[config.mk]
export PLATFORM = ihp-sg13g2
export DESIGN_NAME = microcode_sequencer
export DESIGN_NICKNAME = d
export VERILOG_FILES = /design/src/rtl/microcode_sequencer.sv
export SDC_FILE = /design/constraint.sdc
export NUM_CORES = 1
export LEC_CHECK = 0
export ABC_AREA = 0
export BUFFER_PORTS_ARGS = -buffer_cell sg13g2_buf_4
export CAP_MARGIN = 20
export CORE_UTILIZATION = 55
export DETAILED_ROUTE_END_ITERATION = 10
export GPL_TIMING_DRIVEN = 1
export PLACE_DENSITY = 0.94
export SYNTH_ARGS = -nofsm -noshare
export SYNTH_HDL_FRONTEND = slang
export SYNTH_SLANG_ARGS = --single-unit
[constraint.sdc]
create_clock -name clk -period 1.4 [get_ports clk]
set_input_delay 0.14 -clock clk [delete_from_list [all_inputs] [get_ports clk]]
set_output_delay 0.14 -clock clk [all_outputs]
set_load 0.02 [all_outputs]
[src/rtl/microcode_sequencer.sv]
// Next-state sequencer for the microprogrammed control unit; holds the microstore address.
// Latency: one cycle; inputs sampled in a cycle appear as the new state after its rising edge.
// Backpressure: WAIT with moc low holds the state for up to TIMEOUT cycles, then halts in FAULT_STATE.
module microcode_sequencer #(
   parameter int                 STATE_W     = 10,
   parameter logic [STATE_W-1:0] RESET_STATE = 10'd0,
   parameter logic [STATE_W-1:0] FETCH_STATE = 10'd1,
   parameter logic [STATE_W-1:0] FAULT_STATE = 10'd1023,
   parameter int                 TIMEOUT     = 15
) (
   input  logic               clk,
   input  logic               reset,
   input  logic [STATE_W-1:0] encoded_state,
   input  logic [2:0]         next_sel,
   input  logic [STATE_W-1:0] jump_addr,
   input  logic               cond_pass,
   input  logic               moc,
   output logic [STATE_W-1:0] state,
   output logic               wait_active,
   output logic               mem_fault,
   output logic               illegal_op
);

   typedef enum logic [2:0] {
      SEL_INC    = 3'b000,
      SEL_JUMP   = 3'b001,
      SEL_DECODE = 3'b010,
      SEL_FETCH  = 3'b011,
      SEL_CJUMP  = 3'b100,
      SEL_WAIT   = 3'b101
   } sel_e;

   // Last count value at which a still-low moc turns into a timeout.
   localparam logic [7:0] WAIT_LAST = 8'(TIMEOUT - 1);

   logic [STATE_W-1:0] state_nxt;
   logic [STATE_W-1:0] state_inc;
   logic [7:0]         wait_cnt;
   logic [7:0]         wait_cnt_nxt;
   logic               set_mem_fault;
   logic               set_illegal_op;
   logic               in_fault;

   assign state_inc = state + STATE_W'(1);
   assign in_fault  = (state == FAULT_STATE);

   // Registered state, wait counter and sticky fault flags; reset wins over everything.
   always_ff @(posedge clk) begin
      if (reset) begin
         state      <= RESET_STATE;
         wait_cnt   <= 8'd0;
         mem_fault  <= 1'b0;
         illegal_op <= 1'b0;
      end else begin
         state    <= state_nxt;
         wait_cnt <= wait_cnt_nxt;
         if (set_mem_fault)  mem_fault  <= 1'b1;
         if (set_illegal_op) illegal_op <= 1'b1;
      end
   end

   // Next-state selection; the counter only survives a cycle that holds in WAIT.
   always_comb begin
      state_nxt      = state;
      wait_cnt_nxt   = 8'd0;
      set_mem_fault  = 1'b0;
      set_illegal_op = 1'b0;
      wait_active    = 1'b0;
      if (in_fault) begin
         // Absorbing: only reset leaves the fault state.
         state_nxt = FAULT_STATE;
      end else begin
         case (next_sel)
            SEL_INC:  state_nxt = state_inc;
            SEL_JUMP: state_nxt = jump_addr;
            SEL_DECODE: begin
               if (!cond_pass) begin
                  state_nxt = FETCH_STATE;
               end else if (encoded_state == '0) begin
                  state_nxt      = FAULT_STATE;
                  set_illegal_op = 1'b1;
               end else begin
                  state_nxt = encoded_state;
               end
            end
            SEL_FETCH: state_nxt = FETCH_STATE;
            SEL_CJUMP: state_nxt = cond_pass ? jump_addr : state_inc;
            SEL_WAIT: begin
               wait_active = !moc;
               if (moc) begin
                  // moc wins even on the timeout cycle.
                  state_nxt = state_inc;
               end else if (wait_cnt == WAIT_LAST) begin
                  state_nxt     = FAULT_STATE;
                  set_mem_fault = 1'b1;
               end else begin
                  state_nxt    = state;
                  wait_cnt_nxt = wait_cnt + 8'd1;
               end
            end
            // Reserved selectors fall back to instruction fetch without flagging.
            default: state_nxt = FETCH_STATE;
         endcase
      end
   end

endmodule

==> impl_metrics.py, run 1 <==
metrics = {
    "worst_setup_path": {
        "cp_top_family": "simple AND/OR/NAND/NOR gates",
        "slowest_stage": "dfrbpq_1",
        "start_kind": "register",
        "r2r-end": "state[5]",
        "arrival_ps": 1360,
        "endpoint_kind": "register",
        "cp_num_buf_inv": 2,
        "required_ps": 1450,
        "reg2regPathDepth": 7,
        "slowest_delay_ps": 250,
        "cp_max_fo": 6,
        "ff2ff_setup_slack_ps": 100,
        "worstPathCellList": "nand4_1 -> buf_1 -> or3_1 -> nand3b_1 -> buf_2 -> nor2_1 -> nor3_1",
        "regToRegStartpoint": "state[2]",
        "path_class": "reg2reg",
    },
    "synth": {
        "synth_top_area_cell": "dfrbpq_1",
        "synth_area_mm2": 0.00269,
        "seq_area_frac_synth_pct": 36.4,
        "synth_cell_type_count": 30,
        "synthTopCellsByArea": "dfrbpq_1, nor3_1, nor2_1",
        "synth_top_area_share_pct": 36.4,
        "ys.warnings.count": 1,
        "synth_area_per_cell_um2": 13.9,
        "synth-seq-cells": 20,
        "synthCells": 193,
        "synth_ff_type": "dfrbpq_1",
    },
    "power": {
        "vdd_ir_drop_max_mv": 2.05,
        "powerDensity_mw_per_mm2": 365,
        "p_leak_nw": 98.8,
    },
    "die": {
        "fp.dieArea_mm2": 0.0110,
        "initial_core_util_pct": 56.8,
        "dieHeight_um": 105,
        "io_pins": 40,
        "tapCellCount": 0,
        "core_mm2": 0.00474,
        "die_w_um": 105,
        "rows": 18,
    },
    "cells_and_area": {
        "multi_input_area_mm2": 0.00152,
        "fillers": 243,
        "instances_no_fill": 259,
        "syn2layout_area_growth_pct": 27.2,
        "fin_area_mm2": 0.00342,
        "drive_gt1_share_pct": 18.9,
        "nNetsFinal": 288,
        "utilization_pct": 72.3,
        "regArea_um2": 980,
        "antenna_cells": 0,
    },
    "detailed_routing": {
        "ant_nets": 0,
        "vias": 1513,
        "drc_errors": 0,
        "viasPerCell": 5.84,
        "drtIter0Drc": 126,
        "avgRoutedWirePerCell_um": 21.7,
        "routed_wl_um": 5610,
        "drt_pass1_iterations": 4,
    },
    "timing": {
        "slew_violations": 0,
        "fin_crit_sh_pct": 93.1,
        "skew_ps": 7.46,
        "hold_viol": 0,
        "clock.fmax_mhz": 767,
        "finalSetupViolations": 0,
        "tightest_slew_ps": 345,
        "fin_setup_tns_ps": 0,
        "drv_fanout": 0,
        "max_slew_margin_pct": 86.2,
        "fin_crit_ps": 1300,
    },
    "clock_tree": {
        "cts_buffer_depth": 2,
        "htreeDepth": 2,
        "clock-root-buffer": "buf_4",
        "cts_buffers": 5,
        "clock_sinks": 20,
        "clock_latency_ps": 190,
        "tritoncts": "done",
        "cts.clk_slew.worst_paths_ps": 50,
    },
    "placed_design": {
        "io_buffers": 39,
        "placed_cell_area_mm2": 0.00333,
        "place_congestion": 0.489,
        "placed_cells": 252,
        "dp_hpwl_um": 4520,
    },
    "global_route": {
        "overflow": 0,
        "grtUsageTotal_pct": 7.59,
        "antenna_found_initial": 0,
        "grt_pass1_vias": 1476,
        "grt_first_pass_wirelength_um": 9300,
        "grt_start_max_net_pins": 9,
    },
    "hold_path": {
        "min_path_cells": 2,
        "min-delay-start": "reset",
        "hp-class": "in2reg",
        "hold_end": "state[2]",
    },
    "run": {
        "drv_cap": 0,
    },
    "run_status": {
        "status": "finished, final reports clean",
    },
}
-- metal layers --
metal / part of all wire (%) / vias up / wire length, µm / global-route usage, %
Metal1: - / 812 / - / -
Metal2: 57 / 673 / 3180 / 20.8
Metal3: 41 / 28 / 2300 / 10.9
Metal4: 2.3 / 0 / 127 / 0
Metal5: 0 / - / 0 / 0
-- power breakdown --
part           internal, W  switching (W)
Sequential        0.000793      0.0000137
Clock             0.000131       0.000129
Combinational    0.0000909      0.0000918
-- stage by stage --
stage          total power [W]  worst slack [ps]  hold slack, ps
3_3_place_gp          0.000992               145             278
3_5_place_dp          0.000995              97.1             285
4_1_cts                0.00125              77.1             103
5_1_grt                0.00130             -9.52            99.0
2_1_floorplan         0.000914               248             199
6_report               0.00125              96.0             105
-- kinds of logic after synthesis --
family | after synthesis | synth area share, %
and+or+nand+nor | 114 | 39.9
other | 1 | 0.270
xor gates and xnor gates | 11 | 5.93
AOI/OAI and AO/OA | 30 | 10.6
buffers and inverters | 17 | 6.95
DFF | 20 | 36.4
-- synthesized netlist by cell type (2+ instances only) --
cell type,instances
a21oi_1,13
a22oi_1,5
and2_1,7
buf_1,4
buf_2,4
buf_4,2
buf_8,3
dfrbpq_1,20
inv_1,4
nand2_1,10
nand2b_1,5
nand3_1,10
nand3b_1,5
nand4_1,8
nor2_1,23
nor2b_1,3
nor3_1,20
nor4_1,7
o21ai_1,11
or2_1,3
or3_1,6
or4_1,3
xnor2_1,4
xor2_1,7
-- worst reg2reg max path, stage delays in order (launching register included) --
cell and delay [ps]:
dfrbpq_1 250, nand4_1 210, buf_1 130, or3_1 180, nand3b_1 130, buf_2 150
nor2_1 50, nor3_1 80
-- layout by cell type (no fill, tap or decap), types with 3 or more instances in the layout --
| cell | count |
|---|---|
| or2_1 | 3 |
| nand2_1 | 10 |
| nor2b_1 | 3 |
| o21ai_1 | 11 |
| or4_1 | 3 |
| nor4_1 | 7 |
| xor2_1 | 7 |
| and2_1 | 7 |
| nand4_1 | 8 |
| a21oi_1 | 13 |
| a22oi_1 | 5 |
| or3_1 | 6 |
| dfrbpq_1 | 20 |
| buf_1 | 14 |
| xnor2_1 | 4 |
| nor2_1 | 23 |
| inv_1 | 4 |
| nor3_1 | 20 |
| nand3_1 | 10 |
| buf_4 | 44 |
| nand2b_1 | 5 |
| tiehi | 20 |
| nand3b_1 | 5 |
-- flip-flops by register name (all words and copies together) (netlist names) --
signal	flops
illegal_op	1
mem_fault	1
state	10
wait_cnt	8
-- repair_timing --
item	4_1_cts	5_1_grt
hold buffers	0	0
setup buffers	0	2
endpoints found under the setup margin	0	8
gates resized for setup	0	1
hold endpoints to repair	0	0
-- worst max path at each step --
stage / start / to / cells after the start
floorplan: state[4] / wait_cnt[4] / 7
global placement: encoded_state[8] / state[6] / 7
detailed placement: encoded_state[8] / state[5] / 7
CTS: state[2] / state[5] / 6
global route: state[4] / state[5] / 7
finish: state[2] / state[5] / 7
-- layout make-up --
type                       count  share of cell area [%]
multi-input combinational    155                    44.3
sequential                    20                    28.6
inverter                       4                   0.636
clock buffer                   5                    2.12
tie                           20                    4.24
timing repair buffer          55                    20.0
No activity file was read; power rests on OpenSTA's default activity.
==> run 2: changes to the inputs <==
--- a/config.mk
+++ b/config.mk
@@ -13,4 +13,5 @@
 export GPL_TIMING_DRIVEN = 1
 export PLACE_DENSITY = 0.94
+export REMOVE_ABC_BUFFERS = 1
 export SYNTH_ARGS = -nofsm -noshare
 export SYNTH_HDL_FRONTEND = slang
==> constraint.sdc (replaced) <==
create_clock -name clk -period 1.4 [get_ports clk]
set_input_delay 0.14 -clock clk [delete_from_list [all_inputs] [get_ports clk]]
set_output_delay 0.14 -clock clk [all_outputs]
set_load 0.05 [all_outputs]
==> run 2 against run 1 <==
Compared with the run above:
- routed wire length is 1.1% higher
- worst setup slack better by 22 ps
- count of clock-buffer cells in the layout stayed put
- via count is 2.4% higher
- critical path depth is 1 lower
- total power is 0.42% higher
- core utilization is 0.15 points higher
- design area is 0.21% higher
- clock power is 5% lower
==> impl_metrics.py, run 2 (same netlist as run 1, synthesis figures left out) <==
metrics = {
    "power": {
        "p_seq_share_pct": 64.7,
        "powerDensity_mw_per_mm2": 366,
        "power_switching_w": 0.000240,
        "p_leak_nw": 101,
        "switching_share_pct": 19.1,
        "combPwrFrac_pct": 15.6,
        "p_clk_share_pct": 19.7,
        "p_int_w": 0.00102,
        "vdd_ir_drop_max_mv": 3.77,
    },
    "detailed_routing": {
        "viasPerCell": 5.96,
        "ant_nets": 0,
        "drt_pass1_iterations": 4,
        "vias": 1549,
        "drc_errors": 0,
        "routed_wl_um": 5670,
        "avgRoutedWirePerCell_um": 21.8,
        "drtIter0Drc": 133,
    },
    "worst_setup_path": {
        "cp_max_fo": 6,
        "required_ps": 1460,
        "ff2ff_setup_slack_ps": 120,
        "arrival_ps": 1340,
        "path_class": "reg2reg",
        "regToRegStartpoint": "state[1]",
        "start_kind": "register",
        "reg2regPathDepth": 6,
        "cp-endpoint": "state[6]",
        "r2r-end": "state[6]",
        "endpoint_kind": "register",
        "slowest_stage": "dfrbpq_1",
        "startpoint": "state[1]",
        "path_common_cell": "nor3_1",
        "worstPathCellList": "nand4_1 -> nor3_1 -> or3_1 -> buf_1 -> nor3_1 -> nor3_1",
        "slowest_delay_ps": 260,
    },
    "cells_and_area": {
        "nNetsFinal": 289,
        "fin_area_mm2": 0.00343,
        "top_register": "state",
        "syn2layout_area_growth_pct": 27.4,
        "mostFrequentLayoutCells": "buf_4, nor2_1, nor3_1, dfrbpq_1, tiehi",
        "largestRegisters": "state x10, wait_cnt x8",
        "layout_commonest_cell": "buf_4",
        "instances_no_fill": 260,
        "drive_gt1_share_pct": 18.8,
        "antenna_cells": 0,
        "largest_reg_flops": 10,
    },
    "placed_design": {
        "place_congestion": 0.501,
        "io_buffers": 39,
        "placed_cells": 251,
        "dp_hpwl_um": 4620,
        "placed_cell_area_mm2": 0.00332,
        "place_ws_ps": 91.0,
    },
    "global_route": {
        "grt_start_max_net_pins": 9,
        "grtUsageTotal_pct": 7.54,
        "grt_pass1_vias": 1498,
        "overflow": 0,
        "grt_first_pass_wirelength_um": 9350,
        "antenna_found_initial": 0,
    },
    "die": {
        "fp.dieArea_mm2": 0.0110,
        "core_mm2": 0.00474,
        "die_w_um": 105,
        "dieHeight_um": 105,
        "initial_core_util_pct": 56.8,
        "io_pins": 40,
        "tapCellCount": 0,
        "rows": 18,
    },
    "clock_tree": {
        "cts_buffers": 5,
        "cts.clk_slew.worst_paths_ps": 40,
        "htreeDepth": 2,
        "clock-root-buffer": "buf_4",
        "clock_sinks": 20,
        "cts_buffer_depth": 2,
        "tritoncts": "done",
        "hold_buffers": 0,
        "clock_latency_ps": 180,
    },
    "timing": {
        "drv_fanout": 0,
        "hold_slack_ps": 105,
        "fin_crit_sh_pct": 91.5,
        "hold_viol": 0,
        "fin_ws_ps": 118,
        "max_slew_margin_pct": 86.4,
        "tightest_slew_ps": 341,
        "finalSetupViolations": 0,
        "clock.fmax_mhz": 780,
        "skew_ps": 3.22,
        "fin_setup_tns_ps": 0,
        "fin_crit_ps": 1280,
        "slew_violations": 0,
    },
    "hold_path": {
        "hp-class": "in2reg",
    },
    "run_status": {
        "status": "finished, final reports clean",
    },
    "run": {
        "drv_cap": 0,
    },
}
-- run 2: how the worst min path moves through the flow --
stage	end	depth (start not counted)	start	slack, ps
after floorplan	illegal_op	1	reset	200
after global placement	mem_fault	2	mem_fault	280
after detailed placement	mem_fault	2	mem_fault	280
after CTS	mem_fault	2	reset	100
after global routing	illegal_op	2	reset	100
final	mem_fault	2	reset	100
-- run 2: layer usage --
metal,GRT usage (%),wire (µm),up-vias
Metal1,-,-,816
Metal2,20.8,3140,680
Metal3,10.5,2260,53
Metal4,0.179,276,0
Metal5,0,0,-
-- run 2: worst max-delay path, delay by kind of cell, from the launching register on --
kind	cells	cell delay [ps]
simple gates	5	760
buf+inv	1	130
flops	1	260
-- run 2: what timing repair did --
item | 4_1_cts | 5_1_grt
setup buffers | 0 | 4
setup endpoints to repair | 0 | 5
resized for setup | 0 | 1
hold endpoints to repair | 0 | 0
-- run 2: power groups by stage --
| stage | logic, W | clock network (W) | registers (W) |
|---|---|---|---|
| after floorplan | 0.0000690 | 0 | 0.000843 |
| after global placement | 0.000190 | 0 | 0.000820 |
| after detailed placement | 0.000193 | 0 | 0.000821 |
| after CTS | 0.000194 | 0.000255 | 0.000812 |
| after global routing | 0.000213 | 0.000275 | 0.000815 |
| final | 0.000196 | 0.000247 | 0.000812 |
-- run 2: area by class of cell --
class                           count  area, µm²
Multi-Input combinational cell    155       1520
Sequential cell                    20        980
Inverter                            4       21.8
Timing Repair Buffer               56        693
Fill cell                         233       1310
Clock buffer                        5       72.6
Tie cell                           20        145
-- run 2: stage by stage --
stage,power (W),utilization (%)
4_1_cts,0.00126,71.7
3_3_place_gp,0.00101,70.2
2_1_floorplan,0.000912,-
3_5_place_dp,0.00101,70.2
6_report,0.00126,72.4
5_1_grt,0.00130,72.4
==> run 3: changes to the inputs <==
Clock period 1.4 ns to 1.2 ns, I/O delays scaled along.
==> run 3 against run 2 <==
Compared with the run above:
- the run now ends with setup timing unresolved
- critical path depth stayed put
- clock power is 19% higher
- sequential power is 15% higher
- final cell count is 8.5% higher
- design area is 6.0% higher
- core utilization is 4.4 points higher
- sequential cell count stayed put
- critical path type is now reg2out
- critical endpoint is now wait_active
- largest cell class unchanged
- largest power group unchanged
==> impl_metrics.py, run 3 (same netlist as run 1, synthesis figures left out) <==
metrics = {
    "run_status": {
        "status": "finished with violations",
        "violations": "setup timing",
    },
    "die": {
        "dieHeight_um": 105,
        "fp.dieArea_mm2": 0.0110,
        "core_mm2": 0.00474,
        "io_pins": 40,
        "initial_core_util_pct": 56.8,
        "rows": 18,
        "die_w_um": 105,
        "tapCellCount": 0,
    },
    "placed_design": {
        "place_ws_ps": -23.4,
        "io_buffers": 39,
        "dp_hpwl_um": 5210,
        "placed_cell_area_mm2": 0.00347,
        "place_congestion": 0.500,
    },
    "timing": {
        "drv_fanout": 0,
        "max_slew_margin_pct": 87.2,
        "tightest_slew_ps": 322,
        "fin_ws_ps": -6.87,
        "slew_violations": 0,
        "skew_ps": 4.98,
        "hold_viol": 0,
        "hold_slack_ps": 86.3,
        "fin_crit_sh_pct": 101,
        "fin_crit_ps": 1210,
        "fin_setup_tns_ps": -9.81,
        "rsz0062_at_grt": "true",
        "finalSetupViolations": 3,
        "clock.fmax_mhz": 829,
    },
    "run": {
        "drv_cap": 0,
    },
    "global_route": {
        "grt_first_pass_wirelength_um": 10100,
        "grt_start_max_net_pins": 9,
        "grtUsageTotal_pct": 8.36,
        "overflow": 0,
        "antenna_found_initial": 0,
        "grt_pass1_vias": 1582,
    },
    "power": {
        "powerDensity_mw_per_mm2": 409,
        "vdd_ir_drop_max_mv": 3.08,
        "p_leak_nw": 90.8,
    },
    "clock_tree": {
        "clock_sinks": 20,
        "hold_buffers": 0,
        "cts_buffer_depth": 2,
        "cts.clk_slew.worst_paths_ps": 40,
        "clock-root-buffer": "buf_4",
        "tritoncts": "done",
        "cts_buffers": 5,
        "clock_latency_ps": 190,
        "htreeDepth": 2,
    },
    "cells_and_area": {
        "largestRegisters": "state x10, wait_cnt x8",
        "fillers": 222,
        "top_register": "state",
        "largest_reg_flops": 10,
        "antenna_cells": 0,
        "drive_gt1_share_pct": 21.3,
        "fin_area_mm2": 0.00364,
        "syn2layout_area_growth_pct": 35.1,
        "layout_commonest_cell": "buf_4",
        "nNetsFinal": 311,
        "utilization_pct": 76.8,
        "mostFrequentLayoutCells": "buf_4, buf_1, nor2_1",
    },
    "worst_setup_path": {
        "path_class": "reg2out",
        "arrival_ps": 1090,
        "required_ps": 1080,
        "endpoint_kind": "output port",
        "start_kind": "register",
        "cp_max_fo": 3,
    },
    "detailed_routing": {
        "drc_errors": 0,
        "routed_wl_um": 6470,
        "drt_pass1_iterations": 4,
        "drtIter0Drc": 115,
        "vias": 1634,
        "metal3_length_um": 2430,
        "avgRoutedWirePerCell_um": 22.9,
        "wl_metal4_um": 330,
        "wl_metal2_um": 3710,
        "viasPerCell": 5.79,
        "ant_nets": 0,
    },
    "hold_path": {
        "hp-class": "in2reg",
    },
}
-- run 3: stage by stage --
step,instances,power (W)
floorplan,199,0.00106
global placement,270,0.00119
detailed placement,270,0.00120
CTS,276,0.00149
global route,282,0.00154
finish,282,0.00149
-- run 3: area by class of cell --
| type | instances | area, µm² | area share [%] |
|---|---|---|---|
| Clock buffer | 5 | 72.6 | 2.00 |
| Timing Repair Buffer | 78 | 882 | 24.3 |
| Multi-Input combinational cell | 155 | 1530 | 42.2 |
| Sequential cell | 20 | 980 | 26.9 |
| Tie cell | 20 | 145 | 3.99 |
| Inverter | 4 | 21.8 | 0.599 |
-- run 3: worst paths after layout --
check	depth (start not counted)	end	slack, ps	from
worst min-delay path	2	mem_fault	90	reset
worst max-delay path	6	wait_active	-7	state[3]
worst max register to register	8	state[6]	0	state[3]
worst min register to register	2	illegal_op	310	illegal_op
-- run 3: metal layers --
layer   share of wire, %  track usage, %
Metal2                57            24.0
Metal3                38            11.1
Metal5                 0               0
Metal4               5.1               0
-- run 3: worst max-delay path: stages, from the launching register on --
cell      delay (ps)
dfrbpq_1         200
nand4_1          140
buf_2            120
or3_1            170
buf_2             90
and2_2           100
buf_8             90
-- run 3: where the power goes --
group | switching [W] | total [W] | internal [W]
registers | 0.0000101 | 0.000936 | 0.000926
clock network | 0.000140 | 0.000293 | 0.000153
logic | 0.000143 | 0.000259 | 0.000116
total | 0.000293 | 0.00149 | 0.00119
-- run 3: repair_timing --
item                       CTS  global route
setup endpoints to repair    6            10
setup buffers                1             6
pin swaps                    3             3
resized for setup            1             5
